<file path="src/rtl/if_stage.sv">
// Instruction fetch stage: issues one-word fetch requests, waits for the
// instruction memory to return data, and loads the IF/ID pipeline register.
// Handles stalls through a one-entry hold buffer and drops fetches that a
// branch or jump redirect has made stale.
// Optional build macro: IF_PERF_COUNT_EN enables the stall/flush counters.
module if_stage (
  input  logic        clk,
  input  logic        rst_n,
  input  logic        stall,
  input  logic        branch_taken,
  input  logic [31:0] branch_target,
  input  logic        jump,
  input  logic [31:0] jump_target,
  output logic        imem_req,
  output logic [31:0] imem_addr,
  input  logic        imem_valid,
  input  logic [31:0] imem_data,
  output logic [31:0] pc,
  output logic [31:0] ifid_instr,
  output logic [31:0] ifid_pc4,
  output logic        ifid_valid,
  output logic [5:0]  op_code,
  output logic [15:0] stall_cycles,
  output logic [15:0] flush_count
);

  localparam int unsigned XLEN  = 32;
  localparam int unsigned CNT_W = 16;

  localparam logic [1:0] IDLE  = 2'd0;
  localparam logic [1:0] ISSUE = 2'd1;
  localparam logic [1:0] WAIT  = 2'd2;
  localparam logic [1:0] HOLD  = 2'd3;

  logic [1:0]      state_q, state_d;
  logic [XLEN-1:0] pc_q, pc_d;
  logic            kill_q, kill_d;
  logic [XLEN-1:0] hold_q, hold_d;
  logic [XLEN-1:0] ifid_instr_q, ifid_instr_d;
  logic [XLEN-1:0] ifid_pc4_q, ifid_pc4_d;
  logic            ifid_valid_q, ifid_valid_d;
  logic            req_q, req_d;

  logic            redirect_act;
  logic [XLEN-1:0] redirect_pc;
  logic [XLEN-1:0] pc_inc;

  // Redirect decode: branch wins over jump, ignored while idle, word aligned
  always_comb begin
    redirect_act = (branch_taken | jump) && (state_q != IDLE);
    redirect_pc  = branch_taken ? branch_target : jump_target;
    redirect_pc[1:0] = 2'b00;
    pc_inc       = pc_q + XLEN'(4);
  end

  // Fetch FSM next-state, pc, hold buffer and IF/ID register updates
  always_comb begin
    state_d      = state_q;
    pc_d         = pc_q;
    kill_d       = kill_q;
    hold_d       = hold_q;
    ifid_instr_d = ifid_instr_q;
    ifid_pc4_d   = ifid_pc4_q;
    ifid_valid_d = ifid_valid_q;

    case (state_q)
      IDLE: begin
        state_d = ISSUE;
      end
      ISSUE: begin
        state_d = WAIT;
        if (redirect_act) begin
          kill_d = 1'b1;
        end
      end
      WAIT: begin
        if (redirect_act) begin
          if (imem_valid) begin
            kill_d  = 1'b0;
            state_d = ISSUE;
          end else begin
            kill_d  = 1'b1;
          end
        end else if (imem_valid) begin
          if (kill_q) begin
            kill_d  = 1'b0;
            state_d = ISSUE;
          end else if (stall) begin
            hold_d  = imem_data;
            state_d = HOLD;
          end else begin
            ifid_instr_d = imem_data;
            ifid_pc4_d   = pc_inc;
            ifid_valid_d = 1'b1;
            pc_d         = pc_inc;
            state_d      = ISSUE;
          end
        end
      end
      HOLD: begin
        if (redirect_act) begin
          hold_d  = '0;
          state_d = ISSUE;
        end else if (!stall) begin
          ifid_instr_d = hold_q;
          ifid_pc4_d   = pc_inc;
          ifid_valid_d = 1'b1;
          pc_d         = pc_inc;
          state_d      = ISSUE;
        end
      end
      default: begin
        state_d = IDLE;
      end
    endcase

    // A redirect overrides any pc advance and flushes IF/ID, even under stall
    if (redirect_act) begin
      pc_d         = redirect_pc;
      ifid_instr_d = '0;
      ifid_valid_d = 1'b0;
    end

    req_d = (state_d == ISSUE);
  end

  // State and pipeline registers, synchronous active-low reset
  always_ff @(posedge clk) begin
    if (!rst_n) begin
      state_q      <= IDLE;
      pc_q         <= '0;
      kill_q       <= 1'b0;
      hold_q       <= '0;
      ifid_instr_q <= '0;
      ifid_pc4_q   <= '0;
      ifid_valid_q <= 1'b0;
      req_q        <= 1'b0;
    end else begin
      state_q      <= state_d;
      pc_q         <= pc_d;
      kill_q       <= kill_d;
      hold_q       <= hold_d;
      ifid_instr_q <= ifid_instr_d;
      ifid_pc4_q   <= ifid_pc4_d;
      ifid_valid_q <= ifid_valid_d;
      req_q        <= req_d;
    end
  end

  assign imem_req   = req_q;
  assign imem_addr  = pc_q;
  assign pc         = pc_q;
  assign ifid_instr = ifid_instr_q;
  assign ifid_pc4   = ifid_pc4_q;
  assign ifid_valid = ifid_valid_q;
  assign op_code    = ifid_instr_q[31:26];

`ifdef IF_PERF_COUNT_EN
  logic [CNT_W-1:0] stall_cnt_q, stall_cnt_d;
  logic [CNT_W-1:0] flush_cnt_q, flush_cnt_d;

  // Saturating stall-cycle and redirect counters
  always_comb begin
    stall_cnt_d = stall_cnt_q;
    flush_cnt_d = flush_cnt_q;
    if (stall && (stall_cnt_q != {CNT_W{1'b1}})) begin
      stall_cnt_d = stall_cnt_q + CNT_W'(1);
    end
    if (redirect_act && (flush_cnt_q != {CNT_W{1'b1}})) begin
      flush_cnt_d = flush_cnt_q + CNT_W'(1);
    end
  end

  // Counter registers
  always_ff @(posedge clk) begin
    if (!rst_n) begin
      stall_cnt_q <= '0;
      flush_cnt_q <= '0;
    end else begin
      stall_cnt_q <= stall_cnt_d;
      flush_cnt_q <= flush_cnt_d;
    end
  end

  assign stall_cycles = stall_cnt_q;
  assign flush_count  = flush_cnt_q;
`else
  assign stall_cycles = CNT_W'(0);
  assign flush_count  = CNT_W'(0);
`endif

endmodule

</file>
<file path="config.mk">
export PLATFORM = ihp-sg13g2
export DESIGN_NAME = if_stage
export DESIGN_NICKNAME = d
export VERILOG_FILES = /design/src/rtl/if_stage.sv
export SDC_FILE = /design/constraint.sdc
export NUM_CORES = 1
export LEC_CHECK = 0
export BUFFER_PORTS_ARGS = -buffer_cell sg13g2_buf_4
export CORE_MARGIN = 20
export CORE_UTILIZATION = 49
export CTS_BUF_LIST = sg13g2_buf_4
export DETAILED_ROUTE_END_ITERATION = 8
export GPL_ROUTABILITY_DRIVEN = 0
export GPL_TIMING_DRIVEN = 0
export PLACE_DENSITY = 0.91
export RECOVER_POWER = 50
export SYNTH_ARGS = -nofsm -noshare
export SYNTH_HDL_FRONTEND = slang
export SYNTH_SLANG_ARGS = --single-unit
</file>
<file path="constraint.sdc">
create_clock -name clk -period 1.37 [get_ports clk]
set_input_delay 0.2055 -clock clk [delete_from_list [all_inputs] [get_ports clk]]
set_output_delay 0.2055 -clock clk [all_outputs]
set_load 0.01 [all_outputs]
</file>
==> results of run 1 <==
## critical path, stage by stage, from the launching register on
cell and delay [ps]:
sg13g2_dfrbpq_1 250, sg13g2_nand4_1 210, sg13g2_nor2_2 160, sg13g2_buf_2 130, sg13g2_buf_2 150, sg13g2_nand4_1 160, sg13g2_xnor2_1 160, sg13g2_a21oi_1 70
## metrics by stage
step                cell area, um2  hold slack (ps)  setup TNS (ps)  total power [mW]
floorplan                    15400              282               0              6.31
finish                       20300             67.4            -458              9.49
global route                 20300             27.1           -1720              9.82
detailed placement           19100              289          -19720              7.11
CTS                          20100             46.8               0              9.43
global placement             18700              284            -933              7.01
## cell usage in the layout (no fill, tap or decap), drive strengths merged, types with 2 or more instances in the layout
cell,Yosys,layout
nand2,58,58
nor2b,4,4
dlygate4sd2,0,45
tielo,1,38
buf,166,510
a221oi,2,2
inv,18,19
mux2,34,34
xnor2,27,27
a21oi,84,84
nand4,24,24
dfrbpq,129,129
and3,34,34
and2,40,40
and4,5,5
tiehi,1,129
nor2,72,72
nand3,33,33
nor3,107,107
o21ai,39,39
nand3b,6,6
nor4,7,7
nand2b,35,35
xor2,13,13
or2,3,3
## report_power, final
group	switching (mW)	internal, mW
combinational	0.865	0.791
clock	1.04	1.30
sequential	0.121	5.37
total	2.03	7.46
## logic make-up (layout without fill, tap and decap cells)
logic type	count (synthesis)	count (layout)	share of synthesized area
buf+inv	184	574	0.111
compound gates	127	127	0.0823
other cells	2	167	0.00102
xor+xnor	40	40	0.0409
flops	129	129	0.445
simple gates	430	430	0.276
mux	34	34	0.0435
## metal layers
metal   wire length (um)  share of wire  GRT usage
Metal2             21900           0.51      0.314
Metal3             18200           0.42      0.191
Metal4              2710          0.063    0.00189
Metal5               166         0.0039          0
## final cells by class
class / count / area (um2) / area share
buffer: 159 / 1420 / 0.0700
clock buffer: 49 / 711 / 0.0350
multi-input combinational: 631 / 6410 / 0.315
sequential: 129 / 6340 / 0.312
clock inverter: 1 / 5.44 / 0.000267
tie: 167 / 1210 / 0.0596
timing repair buffer: 347 / 4140 / 0.204
inverter: 18 / 99.8 / 0.00490
## sequential cells by signal (all words and copies together), names as in the netlist
signal and flops:
ifid_valid 1, imem_req 1, hold_q 32, imem_addr 30, state_q 2, ifid_pc4 30, kill_q 1, ifid_instr 32
## worst max path at each step
stage               depth (start not counted)  slack [ps]       endpoint          start
floorplan                                   9          50  imem_addr[28]   imem_addr[9]
global placement                            9         -80  imem_addr[26]   imem_addr[9]
detailed placement                         10        -330   ifid_pc4[26]   branch_taken
CTS                                         9           1  ifid_instr[9]     state_q[0]
global route                                8        -100  imem_addr[28]  imem_addr[23]
finish                                      7         -60   ifid_pc4[27]   imem_addr[4]
## what timing repair did
action	4_1_cts	5_1_grt
pin swaps	7	24
setup endpoints to repair	111	118
setup buffers	24	34
endpoints found under the hold margin	0	0
resized for setup	72	63
==> insert_results.sql, run 1 <==
INSERT INTO impl_metrics (metric_group, metric, value, unit) VALUES
('status', 'outcome', 'finished with violations', ''),
('status', 'violations', 'fanout limit, setup timing', ''),
('sta', 'fin_worst_skew', '14.3', 'ps'),
('yosys', 'netlist.area_leader.share', '0.445', ''),
('sta', 'rsz0062_at_grt', 'true', ''),
('floorplanning', 'die_area', '44200', 'um2'),
('yosys', 'yosys.cell_count.top_type', 'sg13g2_dfrbpq_1', ''),
('grt', 'groute.usage.overall', '0.123', ''),
('worst_setup_path', 'path_max_fanout', '8', ''),
('power', 'ir_drop', '8.16', 'mV'),
('clock_tree', 'numCtsBuffers', '49', ''),
('power', 'total_leakage_power', '639', 'nW'),
('floorplanning', 'horiz_die_dim', '210', 'um'),
('yosys', 'ys_types', '33', ''),
('worst_setup_path', 'startpoint_type_of_the_worst_setup_path', 'flop', ''),
('floorplanning', 'top_level_ports', '270', ''),
('sta', 'timing_worst_slew_pin_value', '373', 'ps'),
('worst_hold_path', 'timing.hold.worst.class', 'in -> reg', ''),
('grt', 'globalRouteOverflowTotal', '0', ''),
('floorplanning', 'tapcell.inserted', '0', ''),
('yosys', 'synthesis.instances', '946', ''),
('placed_design', 'place.detailed.instances', '1400', ''),
('sta', 'final-setup-viol-count', '19', ''),
('detailed_routing', 'drtIter0Drc', '734', ''),
('worst_hold_path', 'hold_path_end', 'hold_q[15]', ''),
('yosys', 'ys_warn_count', '1', ''),
('sta', 'number_of_max_fanout_violations_in_the_final_report', '1', ''),
('clock_tree', 'cts.clk_slew.worst_paths', '40', 'ps'),
('yosys', 'yosysTopAreaCell', 'sg13g2_dfrbpq_1', ''),
('cells_and_area', 'layout.nets', '1604', ''),
('yosys', 'dominantRegCellSynth', 'sg13g2_dfrbpq_1', ''),
('yosys', 'yosys-top-cells-area', 'sg13g2_dfrbpq_1, sg13g2_nor3_1, sg13g2_buf_1, sg13g2_a21oi_1, sg13g2_mux2_1', ''),
('detailed_routing', 'routed-via-count', '8579', ''),
('cells_and_area', 'diodes', '0', ''),
('clock_tree', 'cts_root_buffer', 'sg13g2_buf_4', ''),
('clock_tree', 'cts.hold.buffers_added', '0', ''),
('sta', 'hold_viol_final', '0', ''),
('clock_tree', 'ctsLongestPathBuffers', '3', ''),
('worst_setup_path', 'reg2reg_to', 'ifid_pc4[27]', ''),
('clock_tree', 'clock-sinks', '129', ''),
('grt', 'grt_start_max_net_pins', '17', ''),
('job', 'maxCapViolCount', '0', ''),
('cells_and_area', 'final-instance-count-excl-fill', '1501', ''),
('worst_setup_path', 'worstSetupPathType', 'reg -> reg', ''),
('yosys', 'post_synth_instance_area', '14200', 'um2'),
('clock_tree', 'tritoncts', 'done', ''),
('yosys', 'post_synth.cell_area_avg', '15.0', 'um2'),
('clock_tree', 'clk_latency_worst_skew_pair', '390', 'ps'),
('worst_hold_path', 'min_delay_path_depth', '4', ''),
('sta', 'timing.final.ws_setup', '-58.8', 'ps'),
('worst_setup_path', 'internal_reg_to_reg_setup_slack', '-60', 'ps'),
('cells_and_area', 'layout-drive-gt1-share', '0.205', ''),
('placed_design', 'place.detailed.hpwl', '33000', 'um'),
('cells_and_area', 'postLayoutCoreUtil', '0.720', ''),
('grt', 'grt_pass1_vias', '8320', ''),
('yosys', 'synth.top_cells.by_count', 'sg13g2_dfrbpq_1, sg13g2_buf_1, sg13g2_nor3_1', ''),
('floorplanning', 'floorplan.initialDensity', '0.502', ''),
('floorplanning', 'rows', '44', ''),
('grt', 'grt_pass1_wl', '61900', 'um'),
('floorplanning', 'total_core_area', '28300', 'um2'),
('yosys', 'ys_ff_latch', '129', ''),
('power', 'power_dens_cells', '467', 'nW/um2'),
('worst_setup_path', 'worstRegToRegCells', '7', ''),
('worst_setup_path', 'r2r_start', 'imem_addr[4]', ''),
('sta', 'final_min_period_over_clock_period', '1.04', ''),
('detailed_routing', 'postRouteAntennaNets', '0', ''),
('cells_and_area', 'area_delta_synth_final', '43.4', '%'),
('sta', 'drv_slew', '0', ''),
('sta', 'max_freq', '0.700', 'GHz'),
('detailed_routing', 'totalWireLength', '43000', 'um'),
('detailed_routing', 'wl_per_cell', '28.6', 'um');
Power figures use the tool's default switching activity.
==> run 2: changes to the inputs <==
--- a/config.mk
+++ b/config.mk
@@ -5,14 +5,16 @@
 export SDC_FILE = /design/constraint.sdc
 export NUM_CORES = 1
 export LEC_CHECK = 0
+export ABC_AREA = 1
 export BUFFER_PORTS_ARGS = -buffer_cell sg13g2_buf_4
 export CORE_MARGIN = 20
-export CORE_UTILIZATION = 49
+export CORE_UTILIZATION = 47
 export CTS_BUF_LIST = sg13g2_buf_4
+export CTS_CLUSTER_DIAMETER = 150
 export DETAILED_ROUTE_END_ITERATION = 8
 export GPL_ROUTABILITY_DRIVEN = 0
 export GPL_TIMING_DRIVEN = 0
-export PLACE_DENSITY = 0.91
+export PLACE_DENSITY = 0.9
 export RECOVER_POWER = 50
 export SYNTH_ARGS = -nofsm -noshare
 export SYNTH_HDL_FRONTEND = slang
==> run 2 against run 1 <==
Effect of this change:
- the flow still finishes with violations (fanout limit, setup timing)
- area after synthesis fell by 13%
- non-clock buffer count is 69 lower
- largest power group unchanged
- highest routed layer unchanged
- clock power is essentially flat
- critical path depth increased by 4
==> insert_results.sql, run 2 <==
INSERT INTO impl_metrics (metric_group, metric, value, unit) VALUES
('sta', 'maxSlewHeadroom', '0.890', ''),
('yosys', 'yosys.cell_count.top_type', 'sg13g2_a21oi_1', ''),
('cells_and_area', 'area_delta_synth_final', '47.3', '%'),
('yosys', 'synth-seq-area-share', '0.514', ''),
('yosys', 'yosysTopAreaCell', 'sg13g2_dfrbpq_1', ''),
('sta', 'drv_slew', '0', ''),
('clock_tree', 'ctsLongestPathBuffers', '3', ''),
('clock_tree', 'clk_latency_worst_skew_pair', '380', 'ps'),
('sta', 'max_freq', '0.629', 'GHz'),
('sta', 'number_of_max_fanout_violations_in_the_final_report', '1', ''),
('sta', 'rsz0062_at_grt', 'true', ''),
('floorplanning', 'rows', '42', ''),
('clock_tree', 'h-tree-depth', '5', ''),
('worst_setup_path', 'worstRegToRegCells', '11', ''),
('detailed_routing', 'totalWireLength', '37100', 'um'),
('clock_tree', 'numCtsBuffers', '49', ''),
('worst_setup_path', 'startpoint_type_of_the_worst_setup_path', 'flop', ''),
('yosys', 'ys_ff_latch', '129', ''),
('cells_and_area', 'diodes', '0', ''),
('detailed_routing', 'drtIter0Drc', '567', ''),
('clock_tree', 'cts_root_buffer', 'sg13g2_buf_4', ''),
('sta', 'fin_worst_skew', '11.3', 'ps'),
('grt', 'grt_start_max_net_pins', '17', ''),
('detailed_routing', 'wl_metal4', '2400', 'um'),
('detailed_routing', 'drt_drc_violations_left', '0', ''),
('detailed_routing', 'dr.pass1.iters', '5', ''),
('floorplanning', 'horiz_die_dim', '202', 'um'),
('yosys', 'ys_warn_count', '1', ''),
('worst_hold_path', 'min_delay_path_depth', '3', ''),
('floorplanning', 'top_level_ports', '270', ''),
('clock_tree', 'tritoncts', 'done', ''),
('detailed_routing', 'route.metal3.wl', '15300', 'um'),
('clock_tree', 'clock-sinks', '129', ''),
('detailed_routing', 'postRouteAntennaNets', '0', ''),
('cells_and_area', 'layout-drive-gt1-share', '0.226', ''),
('yosys', 'synth.top_cells.by_count', 'sg13g2_a21oi_1, sg13g2_dfrbpq_1, sg13g2_buf_1', ''),
('worst_setup_path', 'worst-endpoint-arrival', '1840', 'ps'),
('yosys', 'yosys-top-cells-area', 'sg13g2_dfrbpq_1, sg13g2_a21oi_1, sg13g2_buf_1, sg13g2_o21ai_1, sg13g2_nand2_1', ''),
('sta', 'fin_hold_ws', '32.6', 'ps'),
('grt', 'grt_pass1_wl', '54600', 'um'),
('floorplanning', 'tapcell.inserted', '0', ''),
('sta', 'timing_worst_slew_pin_value', '275', 'ps'),
('yosys', 'synthesis.instances', '809', ''),
('detailed_routing', 'routed-via-count', '7440', ''),
('job', 'maxCapViolCount', '0', ''),
('floorplanning', 'total_core_area', '25600', 'um2'),
('worst_setup_path', 'end_kind', 'flop', ''),
('worst_setup_path', 'worstSetupPathType', 'reg -> reg', ''),
('status', 'violations', 'fanout limit, setup timing', ''),
('placed_design', 'place.detailed.instances', '1247', ''),
('placed_design', 'place.detailed.hpwl', '28600', 'um'),
('worst_hold_path', 'timing.hold.worst.class', 'in -> reg', ''),
('sta', 'hold_viol_final', '0', ''),
('sta', 'final_min_period_over_clock_period', '1.16', ''),
('sta', 'final-setup-viol-count', '38', ''),
('detailed_routing', 'detail_route.wirelength.metal2', '19300', 'um'),
('floorplanning', 'die_height', '202', 'um'),
('detailed_routing', 'drt-vias-per-instance', '5.57', ''),
('worst_setup_path', 'cp.required', '1610', 'ps'),
('sta', 'final_period_minus_worst_setup_slack', '1590', 'ps'),
('grt', 'grt_pass1_vias', '7283', ''),
('yosys', 'ys_types', '29', ''),
('worst_setup_path', 'path_max_fanout', '6', ''),
('yosys', 'post_synth_instance_area', '12300', 'um2'),
('grt', 'groute.usage.overall', '0.118', ''),
('power', 'total_leakage_power', '606', 'nW'),
('placed_design', 'place.port_buffers', '225', ''),
('clock_tree', 'cts.clk_slew.worst_paths', '40', 'ps'),
('power', 'ir_drop', '8.83', 'mV'),
('power', 'power_dens_cells', '516', 'nW/um2'),
('grt', 'antenna_found_initial', '0', ''),
('status', 'outcome', 'finished with violations', ''),
('floorplanning', 'floorplan.initialDensity', '0.480', ''),
('yosys', 'netlist.area_leader.share', '0.514', ''),
('cells_and_area', 'layout.nets', '1437', ''),
('cells_and_area', 'most_frequent_cells_in_the_layout', 'sg13g2_buf_1, sg13g2_buf_4, sg13g2_a21oi_1', ''),
('sta', 'timing.final.ws_setup', '-221', 'ps'),
('yosys', 'post_synth.cell_area_avg', '15.2', 'um2'),
('grt', 'globalRouteOverflowTotal', '0', ''),
('cells_and_area', 'final_common_cell', 'sg13g2_buf_1', ''),
('floorplanning', 'die_area', '40700', 'um2'),
('placed_design', 'place_ws', '-476', 'ps'),
('cells_and_area', 'final-instance-count-excl-fill', '1336', ''),
('yosys', 'dominantRegCellSynth', 'sg13g2_dfrbpq_1', ''),
('detailed_routing', 'wl_per_cell', '27.8', 'um');
## run 2: metrics by stage
stage / TNS [ps] / area [um2] / total power [mW] / utilization
final: -5590 / 18100 / 9.34 / 0.707
after detailed placement: -33070 / 17100 / 6.98 / 0.669
after CTS: -5570 / 18200 / 9.28 / 0.710
after global placement: -23270 / 16800 / 6.88 / 0.655
after floorplan: -1000 / 13500 / 6.26 / -
after global routing: -10360 / 18100 / 9.66 / 0.707
## run 2: kinds of logic after synthesis
family	synth area share
simple gates	0.123
mux	0.0399
compound gates	0.199
buf+inv	0.110
xor+xnor	0.0130
other cells	0.00118
flops	0.514
## run 2: final cells by class
type,count,area (um2)
plain buffers,126,983
clock buffers,49,711
clock inverters,3,16.3
fillers,1142,7500
inverters,73,406
multi-input cells,478,4750
flip-flops and latches,129,6330
tie cells,167,1210
repair buffers,311,3690
## run 2: path summary, 6_finish.rpt
| kind | startpoint | end | slack (ps) |
|---|---|---|---|
| worst max-delay path | imem_addr[11] | imem_addr[28] | -220 |
| worst min-delay path | imem_data[3] | hold_q[3] | 30 |
| worst max register to register | imem_addr[11] | imem_addr[28] | -220 |
| worst min register to register | ifid_instr[2] | ifid_instr[2] | 290 |
## run 2: timing repair
item	in CTS	in global routing
pin swaps	22	29
gates cloned	0	0
gates resized for setup	31	66
hold buffers	0	2
endpoints found under the setup margin	114	101
hold endpoints to repair	0	2
setup buffers	30	15
## run 2: routing by layer
layer / GRT usage / up-vias / share of wire
Metal1: - / 3633 / -
Metal2: 0.303 / 3480 / 0.52
Metal4: 0.00850 / 2 / 0.065
Metal5: 0 / - / 0.000027
Metal3: 0.174 / 325 / 0.41
## run 2: critical path, stage by stage, from the launching register on
cell and delay (ps):
sg13g2_dfrbpq_1 270, sg13g2_nand2_1 110, sg13g2_inv_1 90, sg13g2_nand2_1 80, sg13g2_nor3_2 140, sg13g2_nand4_1 150, sg13g2_buf_4 130, sg13g2_buf_8 80
sg13g2_nor2_2 70, sg13g2_a21oi_2 60, sg13g2_nand3b_1 160, sg13g2_a21oi_1 110
## run 2: where the power goes
part           switching, mW  total, mW  internal (mW)
logic                  0.781       1.45          0.671
clock network           1.01       2.32           1.31
registers              0.140       5.56           5.42
total                   1.94       9.34           7.40
==> run 3: changes to the inputs <==
--- a/config.mk
+++ b/config.mk
@@ -8,13 +8,13 @@
 export ABC_AREA = 1
 export BUFFER_PORTS_ARGS = -buffer_cell sg13g2_buf_4
 export CORE_MARGIN = 20
-export CORE_UTILIZATION = 47
+export CORE_UTILIZATION = 40
 export CTS_BUF_LIST = sg13g2_buf_4
 export CTS_CLUSTER_DIAMETER = 150
 export DETAILED_ROUTE_END_ITERATION = 8
 export GPL_ROUTABILITY_DRIVEN = 0
 export GPL_TIMING_DRIVEN = 0
-export PLACE_DENSITY = 0.9
+export PLACE_DENSITY = 0.8
 export RECOVER_POWER = 50
 export SYNTH_ARGS = -nofsm -noshare
 export SYNTH_HDL_FRONTEND = slang
==> constraint.sdc (replaced) <==
create_clock -name clk -period 1.37 [get_ports clk]
set_input_delay 0.137 -clock clk [delete_from_list [all_inputs] [get_ports clk]]
set_output_delay 0.137 -clock clk [all_outputs]
set_load 0.01 [all_outputs]
==> run 3 against run 2 <==
Effect of this change:
- the flow still finishes with violations (fanout limit, setup timing)
- worst setup slack gained 54 ps
- clock skew grew 1.8 ps
- total power grew 0.14%
- sequential share of layout area shrank 0.20 points
- via count shrank 4.3%
- die area grew 14%
- critical path type unchanged
==> insert_results.sql, run 3 (synthesized netlist as in run 2, its figures left out) <==
INSERT INTO impl_metrics (metric_group, metric, value, unit) VALUES
('detailed_routing', 'dr.pass1.iters', '5', ''),
('cells_and_area', 'area_delta_synth_final', '48.2', '%'),
('sta', 'drv_slew', '0', ''),
('clock_tree', 'clk_latency_worst_skew_pair', '390', 'ps'),
('sta', 'fin_worst_skew', '13.1', 'ps'),
('detailed_routing', 'wl_per_cell', '26.7', 'um'),
('worst_setup_path', 'crit_family', 'simple AND/OR/NAND/NOR gates', ''),
('worst_setup_path', 'startpoint_type_of_the_worst_setup_path', 'flop', ''),
('placed_design', 'place.detailed.instances', '1247', ''),
('sta', 'maxSlewHeadroom', '0.889', ''),
('worst_setup_path', 'critical_path.n_buffers_inverters', '2', ''),
('detailed_routing', 'totalWireLength', '36200', 'um'),
('sta', 'number_of_max_fanout_violations_in_the_final_report', '1', ''),
('floorplanning', 'die_area', '46300', 'um2'),
('sta', 'final_min_period_over_clock_period', '1.12', ''),
('detailed_routing', 'drt-vias-per-instance', '5.25', ''),
('status', 'outcome', 'finished with violations', ''),
('status', 'violations', 'fanout limit, setup timing', ''),
('sta', 'fin_hold_ws', '27.8', 'ps'),
('grt', 'antenna_found_initial', '0', ''),
('clock_tree', 'h-tree-depth', '5', ''),
('cells_and_area', 'diodes', '0', ''),
('sta', 'timing.final.ws_setup', '-167', 'ps'),
('sta', 'final_period_minus_worst_setup_slack', '1540', 'ps'),
('detailed_routing', 'postRouteAntennaNets', '0', ''),
('cells_and_area', 'layout-drive-gt1-share', '0.189', ''),
('floorplanning', 'floorplan.initialDensity', '0.413', ''),
('worst_setup_path', 'end_kind', 'flop', ''),
('worst_setup_path', 'worstSetupPathType', 'reg -> reg', ''),
('clock_tree', 'clock-sinks', '129', ''),
('detailed_routing', 'drtIter0Drc', '411', ''),
('worst_setup_path', 'path_max_fanout', '4', ''),
('sta', 'final-setup-viol-count', '35', ''),
('cells_and_area', 'final_common_cell', 'sg13g2_buf_1', ''),
('grt', 'groute.usage.overall', '0.103', ''),
('worst_setup_path', 'path_common_cell', 'sg13g2_nor3_2', ''),
('placed_design', 'placement.cell_area', '17100', 'um2'),
('power', 'power_dens_cells', '514', 'nW/um2'),
('grt', 'grt_pass1_vias', '7178', ''),
('clock_tree', 'cts_root_buffer', 'sg13g2_buf_4', ''),
('sta', 'hold_viol_final', '0', ''),
('sta', 'timing_worst_slew_pin_value', '279', 'ps'),
('detailed_routing', 'routed-via-count', '7118', ''),
('cells_and_area', 'final_design_area_no_fill', '18200', 'um2'),
('power', 'ir_drop', '10.4', 'mV'),
('worst_setup_path', 'worst-endpoint-arrival', '1790', 'ps'),
('worst_hold_path', 'timing.hold.worst.class', 'in -> reg', ''),
('clock_tree', 'ctsLongestPathBuffers', '3', ''),
('clock_tree', 'tritoncts', 'done', ''),
('sta', 'max_freq', '0.651', 'GHz'),
('floorplanning', 'rows', '45', ''),
('sta', 'rsz0062_at_grt', 'true', ''),
('floorplanning', 'die_height', '215', 'um'),
('worst_setup_path', 'crit_path_top_delay_cell', 'sg13g2_dfrbpq_2', ''),
('cells_and_area', 'most_frequent_cells_in_the_layout', 'sg13g2_buf_1, sg13g2_buf_4, sg13g2_a21oi_1', ''),
('cells_and_area', 'final-instance-count-excl-fill', '1356', ''),
('clock_tree', 'numCtsBuffers', '49', ''),
('power', 'total_leakage_power', '837', 'nW'),
('job', 'maxCapViolCount', '0', ''),
('detailed_routing', 'drt_drc_violations_left', '0', ''),
('floorplanning', 'horiz_die_dim', '215', 'um'),
('clock_tree', 'cts.clk_slew.worst_paths', '40', 'ps'),
('worst_setup_path', 'cells_along_the_critical_path', 'nand2_2 -> nor3_2 -> nand4_1 -> buf_4 -> nor3_2 -> nand4_1 -> buf_4 -> nor3_2 -> nand2_2 -> nand2b_2 -> nand3_1 -> a21oi_1', ''),
('cells_and_area', 'postLayoutCoreUtil', '0.613', ''),
('grt', 'grt_pass1_wl', '53100', 'um'),
('grt', 'grt_start_max_net_pins', '17', ''),
('placed_design', 'place_ws', '-438', 'ps'),
('floorplanning', 'tapcell.inserted', '0', ''),
('worst_setup_path', 'cp.required', '1630', 'ps'),
('floorplanning', 'top_level_ports', '270', ''),
('placed_design', 'place.port_buffers', '225', ''),
('placed_design', 'place.detailed.hpwl', '28800', 'um'),
('cells_and_area', 'layout.nets', '1456', ''),
('grt', 'globalRouteOverflowTotal', '0', ''),
('worst_setup_path', 'critical-path-max-stage-delay', '190', 'ps'),
('floorplanning', 'total_core_area', '29700', 'um2');
-- run 3: cell types whose count changed in the layout (fill, tap and decap cells not counted), sizes merged --
cell         previous run  this run
inv                    76        77
buf                   465       450
dlygate4sd3             2        19
dlygate4sd2            19        36
-- run 3: timing repair --
| item | in CTS | in global routing |
|---|---|---|
| gates resized for setup | 29 | 46 |
| pin swaps | 19 | 23 |
| setup buffers | 38 | 15 |
| endpoints found under the hold margin | 18 | 4 |
| hold buffers | 15 | 4 |
| setup endpoints to repair | 119 | 112 |
-- run 3: where the power goes --
group | internal, mW | switching [mW]
Combinational | 0.673 | 0.761
Clock | 1.31 | 1.05
Sequential | 5.42 | 0.134
-- run 3: worst reg2reg max path: stages, from the launching register on --
cell	delay (ps)
sg13g2_dfrbpq_2	190
sg13g2_nand2_2	60
sg13g2_nor3_2	110
sg13g2_nand4_1	120
sg13g2_buf_4	110
sg13g2_nor3_2	110
sg13g2_nand4_1	120
sg13g2_buf_4	120
sg13g2_nor3_2	130
sg13g2_nand2_2	80
sg13g2_nand2b_2	40
sg13g2_nand3_1	130
sg13g2_a21oi_1	90
-- run 3: final cells by class --
| class | count | area, um2 |
|---|---|---|
| repair buffers | 329 | 3830 |
| multi-input cells | 478 | 4730 |
| tie cells | 167 | 1210 |
| clock inverters | 4 | 21.8 |
| clock buffers | 49 | 711 |
| flip-flops and latches | 129 | 6330 |
| inverters | 73 | 403 |
| plain buffers | 127 | 978 |
| fillers | 1537 | 11500 |
-- run 3: worst paths after layout --
path	start	endpoint	slack, ps	depth (start not counted)
worst min-delay path	imem_data[30]	ifid_instr[30]	30	4
worst max register to register	imem_addr[2]	ifid_pc4[30]	-170	12
worst min register to register	ifid_instr[2]	ifid_instr[2]	280	2
worst max-delay path	imem_addr[2]	ifid_pc4[30]	-170	12
-- run 3: through the flow --
stage	power, mW	TNS [ps]
global route	9.70	-9110
CTS	9.34	-5210
finish	9.35	-3780
global placement	6.88	-17690
detailed placement	6.98	-29110
floorplan	6.26	-1000
-- run 3: routing by layer --
metal	vias to the layer above	track usage	wire length, um
Metal5	-	0	0
Metal4	0	0.00327	1650
Metal3	227	0.158	15500
Metal2	3220	0.261	19000
Metal1	3671	-	-
